===== src/rtl/debounce_sync.sv =====
// Raw asynchronous input -> synchroniser chain -> stability-counter debouncer.
// Emits a clean level plus single-cycle rise/fall pulses, all registered.
module debounce_sync #(
   parameter int SYNC_STAGES   = 2,
   parameter int STABLE_CYCLES = 16
) (
   input  logic clk,
   input  logic rst,
   input  logic btn_in,
   output logic d_out,
   output logic rise_pulse,
   output logic fall_pulse,
   output logic busy
);

   localparam int CNT_W = $clog2(STABLE_CYCLES + 1);
   localparam logic [CNT_W-1:0] CNT_LAST = CNT_W'(STABLE_CYCLES - 1);
   localparam logic [CNT_W-1:0] CNT_ONE  = CNT_W'(1);

   typedef enum logic [1:0] {
      IDLE_LO = 2'd0,
      WAIT_HI = 2'd1,
      IDLE_HI = 2'd2,
      WAIT_LO = 2'd3
   } state_t;

   logic [SYNC_STAGES-1:0] s;
   logic                   s_sync;

   state_t           state, state_nxt;
   logic [CNT_W-1:0] cnt, cnt_nxt;
   logic             d_nxt, rise_nxt, fall_nxt, busy_nxt;

   // Plain shift chain: nothing may sit between synchroniser flops.
   always_ff @(posedge clk) begin
      if (rst) s <= '0;
      else     s <= {s[SYNC_STAGES-2:0], btn_in};
   end

   assign s_sync = s[SYNC_STAGES-1];

   always_ff @(posedge clk) begin
      if (rst) begin
         state      <= IDLE_LO;
         cnt        <= '0;
         d_out      <= 1'b0;
         rise_pulse <= 1'b0;
         fall_pulse <= 1'b0;
         busy       <= 1'b0;
      end else begin
         state      <= state_nxt;
         cnt        <= cnt_nxt;
         d_out      <= d_nxt;
         rise_pulse <= rise_nxt;
         fall_pulse <= fall_nxt;
         busy       <= busy_nxt;
      end
   end

   always_comb begin
      state_nxt = state;
      cnt_nxt   = cnt;
      d_nxt     = d_out;
      rise_nxt  = 1'b0;
      fall_nxt  = 1'b0;
      case (state)
         IDLE_LO: begin
            d_nxt = 1'b0;
            if (s_sync) begin
               state_nxt = WAIT_HI;
               cnt_nxt   = CNT_ONE;
            end
         end
         WAIT_HI: begin
            if (!s_sync) begin
               state_nxt = IDLE_LO;
               cnt_nxt   = '0;
            end else if (cnt == CNT_LAST) begin
               state_nxt = IDLE_HI;
               d_nxt     = 1'b1;
               rise_nxt  = 1'b1;
               cnt_nxt   = '0;
            end else begin
               cnt_nxt = cnt + CNT_ONE;
            end
         end
         IDLE_HI: begin
            d_nxt = 1'b1;
            if (!s_sync) begin
               state_nxt = WAIT_LO;
               cnt_nxt   = CNT_ONE;
            end
         end
         WAIT_LO: begin
            if (s_sync) begin
               state_nxt = IDLE_HI;
               cnt_nxt   = '0;
            end else if (cnt == CNT_LAST) begin
               state_nxt = IDLE_LO;
               d_nxt     = 1'b0;
               fall_nxt  = 1'b1;
               cnt_nxt   = '0;
            end else begin
               cnt_nxt = cnt + CNT_ONE;
            end
         end
         default: begin
            state_nxt = IDLE_LO;
            cnt_nxt   = '0;
            d_nxt     = 1'b0;
         end
      endcase
      // busy tracks the registered state, so derive it from the next state.
      busy_nxt = (state_nxt == WAIT_HI) || (state_nxt == WAIT_LO);
   end

endmodule


===== config.mk =====
export PLATFORM = ihp-sg13g2
export DESIGN_NAME = debounce_sync
export DESIGN_NICKNAME = d
export VERILOG_FILES = /design/src/rtl/debounce_sync.sv
export SDC_FILE = /design/constraint.sdc
export NUM_CORES = 1
export LEC_CHECK = 0
export BUFFER_PORTS_ARGS = -buffer_cell sg13g2_buf_2
export CAP_MARGIN = 20
export CORE_AREA = 18 18 81 84
export CTS_BUF_LIST = sg13g2_buf_4 sg13g2_buf_8
export CTS_CLUSTER_DIAMETER = 50
export DETAILED_ROUTE_END_ITERATION = 10
export DIE_AREA = 0 0 99 102
export PLACE_DENSITY = 0.54
export SYNTH_ARGS = -nofsm -noshare
export SYNTH_HDL_FRONTEND = slang
export SYNTH_SLANG_ARGS = --single-unit

===== constraint.sdc =====
create_clock -name clk -period 0.97 [get_ports clk]
set_clock_uncertainty 0.05 [all_clocks]
set_input_delay 0.097 -clock clk [delete_from_list [all_inputs] [get_ports clk]]
set_output_delay 0.097 -clock clk [all_outputs]
set_load 0.005 [all_outputs]

# Word level (Yosys, flattened, before mapping)
# Cells that the tools add are included.
word_totals:
  ff_bits: 13
  latchBits: 0
  ram_bits: 0
  mem_bits_ro: 0
  input_bits: 3
  word_cells: 48
  memories: 0
classes:
  n_addsub: 1
  mul: 0
  n_div: 0
  order_cmp: 0
  n_eq_ne: 12
  shift: 0
  n_mux: 19
  bitwise_logic: 3
  reduce_logical: 6
ops:
  columns: ["operator", "count"]
  rows:
  - ["two-way mux 5 bit", 5]
  - ["case mux 5 bit (4 select lines)", 1]
  - ["two-way mux 2 bit", 6]
  - ["inequality test 2 bit, second input constant", 6]
  - ["case mux 2 bit (4 select lines)", 1]
  - ["== test 2 bit, second input constant", 3]
  - ["OR reduction 3 bit", 2]
  - ["adder 5 x 1 -> 5 bit, second input constant", 1]
  - ["== test 5 x 4 -> 1 bit, second input constant", 1]
  - ["two-way mux 1 bit", 5]
  - ["== test 2 x 1 -> 1 bit, second input constant", 2]
  - ["case mux 1 bit (4 select lines)", 1]
  - ["AND reduction 4 bit", 1]
  - ["NOT 1 bit", 3]
  - ["zero test 2 bit", 1]
  - ["AND reduction 2 bit", 1]
  - ["logical OR 1 bit", 1]

# Depth between registers and ports, before layout
depth:
  depth_word: 6
  depth_mapped: 4
  mapped_depth_nobuf: 4

# Worst setup path after synthesis
# OpenSTA, ideal clock, no wires.
synth_path:
  path_kind: "reg2reg"
  startpoint: "register cnt[0]"
  endpoint: "register d_out"
  setup_ns: 0.136
  t_arrival_ns: 0.713
  slack_ns: 0.071
  stages_incl_launch_ff: 5
  n_path_buf: 0
  period_less_slack_ns: 0.899
  cell_sequence: "dfrbpq_1 nand3_1 or3_1 o21ai_1 a221oi_1"
synth_via:
  elab_chain_cells: 3
  word_cells_on_any_way: 4
  classes_between: "eq/ne (3); reduce/logical (1)"
synth_rtl:
  columns: ["item", "line_no", "text"]
  rows:
  - ["from (decl)", "31", "logic [CNT_W-1:0] cnt, cnt_nxt;"]
  - ["from (signal assigned)", "52", "cnt <= cnt_nxt;"]
  - ["== test 5 x 4 -> 1 bit (*)", "78, 98", null]
  - ["inequality test 2 bit (no line)", null, null]
  - ["AND reduction 4 bit (no line) (*)", null, null]
  - ["to (signal assigned)", "53", "d_out <= d_nxt;"]
  - ["to (decl)", "10", "output logic d_out,"]
# Mark *: on every way between the ends. The rest lies on a longest branch, timed or not.
# A chain may end at the register's enable or synchronous reset.

# Worst setup path after layout
layout_path:
  startpoint: "register state[1]"
  endpoint: "register cnt[3]"
layout_via:
  elab_chain_cells: 3
  word_cells_on_any_way: 8
  classes_between: "eq/ne (5); mux (1); reduce/logical (2)"
layout_rtl:
  columns: ["item", "line_no", "text"]
  rows:
  - ["from (decl)", "30", "state_t state, state_nxt;"]
  - ["from (signal assigned)", "51", "state <= state_nxt;"]
  - ["== test 2 bit / zero test 2 bit (equally long branches)", "66", "case (state)"]
  - ["inequality test 2 bit (no line)", null, null]
  - ["AND reduction 2 bit (no line)", null, null]
# Parallel ways exist; a longest one is shown, timed or not.

==> flow_summary.toml <==
[synthesis]
syn_avg_cell_area_um2 = 17.8
synth_warnings = 1
synthMostInstantiatedCell = "dfrbpq_1"
yosys_register_bits = 12
synth.top_cells.by_area = "dfrbpq_1 58%, a21oi_1 6.3%, nor3_1 3.6%, o21ai_1 3.6%, nand2_1 2.9%"
synth.cell_area_um2 = 1010
syn_inst = 57
yosys.area.top_type = "dfrbpq_1"
yosys_cell_types = 22
ys_top_cells_by_count = "12 x dfrbpq_1, 7 x a21oi_1"
synth_largest_type_area_fraction_pct = 58.1
synth_ff_type = "dfrbpq_1"
post_synthesis_sequential_area_ratio_pct = 58.1

[place]
finalWeightedCongestion = 0.452
pre_cts_slack_ns = 0.0570
port_buffers = 6
detailed_placer_s_ending_hpwl_mm = 1.25

[power]
ir_worst_vdd_uv = 2680
finalPower_mw = 0.928
power_leakage_nw = 172
p_per_area_nw_per_um2 = 721

[route]
dr.first_iter.drc_count = 31
viasPerCell = 5.34
antenna_violating_nets_post_route = 0
routed_wirelength_mm = 1.63
detailroute.via_count = 470
drc_violation_count_after_routing = 0
detailedRoute.firstPassIterationCount = 4
wl_per_cell_um = 18.5

[clocking]
clockBufferDepth = 2
root_buffer = "buf_4"
cts-hold-fix-buffers = 0
htree_levels = 1
cts_made_buffers = 3
tritoncts_sinks = 12
worstSkewPairLatency_ns = 0.17
clk_pin_slew_worst_paths_ns = 0.05
cts_tree = "done"

[grt]
grt_first_pass_wirelength_mm = 2.56
grt_start_max_net_pins = 8
grt_overflow_total = 0
vias_in_the_first_global_route = 448
global_route.usage.total_pct = 2.40
grt_antenna_before_repair = 0

[layout]
multiInputGateArea_um2 = 403
num-nets-final = 93
ratio_of_cells_with_drive_above_1_in_the_final_layout_pct = 15.9
layout.core_utilization_pct = 32.1
layout.filler_cells = 274
antenna-diode-count = 0
area_occupied_by_registers_um2 = 590
area.growth.synth_to_final_pct = 27.1

[critical_path]
worst-endpoint-arrival_ns = 0.93
r2r-start = "state[1]$_SDFF_PP0_"
cp_data_required_time_ns = 0.97
setup.worst_path.end_class = "flop"
worstSetupStartpoint = "state[1]$_SDFF_PP0_"
start_kind = "flop"
highest_net_fanout_along_the_worst_path = 6
criticalPathCategory = "flop to flop"

[floorplan]
floorplan.core_area_um2 = 4010
die_h_um = 102
dieWidth_um = 99
die_area_um2 = 10100
taps = 0
starting_density_pct = 25.2
placementRows = 17
ios = 7

[sta]
worst_hold_slack_ns = 0.0239
timing.final.ws_setup_ns = 0.0471
max_fanout_violation_count = 0
finalHoldViolCount = 0
setup-violations-final = 0
min_period_over_period_pct = 95.1
fmax_mhz = 1080
slew_headroom_pct = 89.0
period_needed_ns = 0.923
final_max_slew_viol_count = 0
actual_slew_at_the_worst_max_slew_pin_ns = 0.275

[job]
drv.max_cap_violation_count = 0

[min_path]
min-delay-start = "btn_in"
timing.hold.worst.class = "primary input to flop"

[status]
run_status = "finished, final reports clean"
critical path, cell delays in order (launching register included):
cell	delay, ns
dfrbpq_1	0.20
xnor2_1	0.21
or4_2	0.27
a21oi_1	0.07
layer usage:
metal | GRT usage (%) | wire length (µm) | up-vias
Metal5 | 0 | 0 | -
Metal4 | 0 | 57 | 0
Metal3 | 3.57 | 660 | 13
Metal2 | 6.30 | 911 | 192
Metal1 | - | - | 265
through the flow:
step | cells | cell area (µm²) | setup TNS [ns]
after global routing | 88 | 1290 | -0.0591
after global placement | 82 | 1200 | 0
after detailed placement | 82 | 1200 | 0
after floorplan | 68 | 1090 | 0
final | 88 | 1290 | 0
after CTS | 85 | 1250 | 0
area by class of cell:
class / count / share of cell area [%]
tie: 12 / 6.77
sequential: 12 / 45.8
inverter: 4 / 1.69
multi-input combinational: 39 / 31.3
timing repair buffer: 18 / 11.0
clock buffer: 3 / 3.39
sequential cells by signal, indices dropped and copies added, names as in the netlist:
signal,count
rise_pulse,1
fall_pulse,1
s,2
state,2
cnt,5
d_out,1
power breakdown:
| group | total, mW | internal (mW) | switching, mW |
|---|---|---|---|
| sequential | 0.678 | 0.675 | 0.00267 |
| clock | 0.217 | 0.114 | 0.103 |
| combinational | 0.0326 | 0.0108 | 0.0218 |
placed cells by master, fill, tap and decap left out, drive strengths merged:
master  Yosys  layout
nor3        4       4
nand3b      1       1
or3         1       1
xnor2       1       1
o21ai       4       4
a21oi       7       7
or4         2       2
nor2        4       4
tiehi       1      12
buf         1      21
nor2b       2       2
nand4       1       1
and3        2       2
nand3       1       1
a221oi      1       1
inv         4       4
xor2        1       1
nand2       4       4
nand2b      1       1
dfrbpq     12      12
nor4        2       2
logic make-up after synthesis:
kind of cell           Yosys count  synth area share, %
AO/OA/AOI/OAI                   12                 11.3
XOR/XNOR                         2                 2.87
buffers and inverters            5                 2.87
flip-flops                      12                 58.1
other                            1                0.717
AND/OR/NAND/NOR                 25                 24.2
path summary, 6_finish.rpt:
kind / endpoint / slack [ns] / depth (start not counted)
max reg2reg: cnt[3]$_SDFFE_PP0P_ / 0.05 / 3
min: s[0]$_SDFF_PP0_ / 0.02 / 2
min reg2reg: s[1]$_SDFF_PP0_ / 0.21 / 1
max: cnt[3]$_SDFFE_PP0P_ / 0.05 / 3
timing repair:
item                       4_1_cts  5_1_grt
setup endpoints to repair        0        3
setup buffers                    0        3
gates resized for setup          0        4
Power figures use the tool's default switching activity.
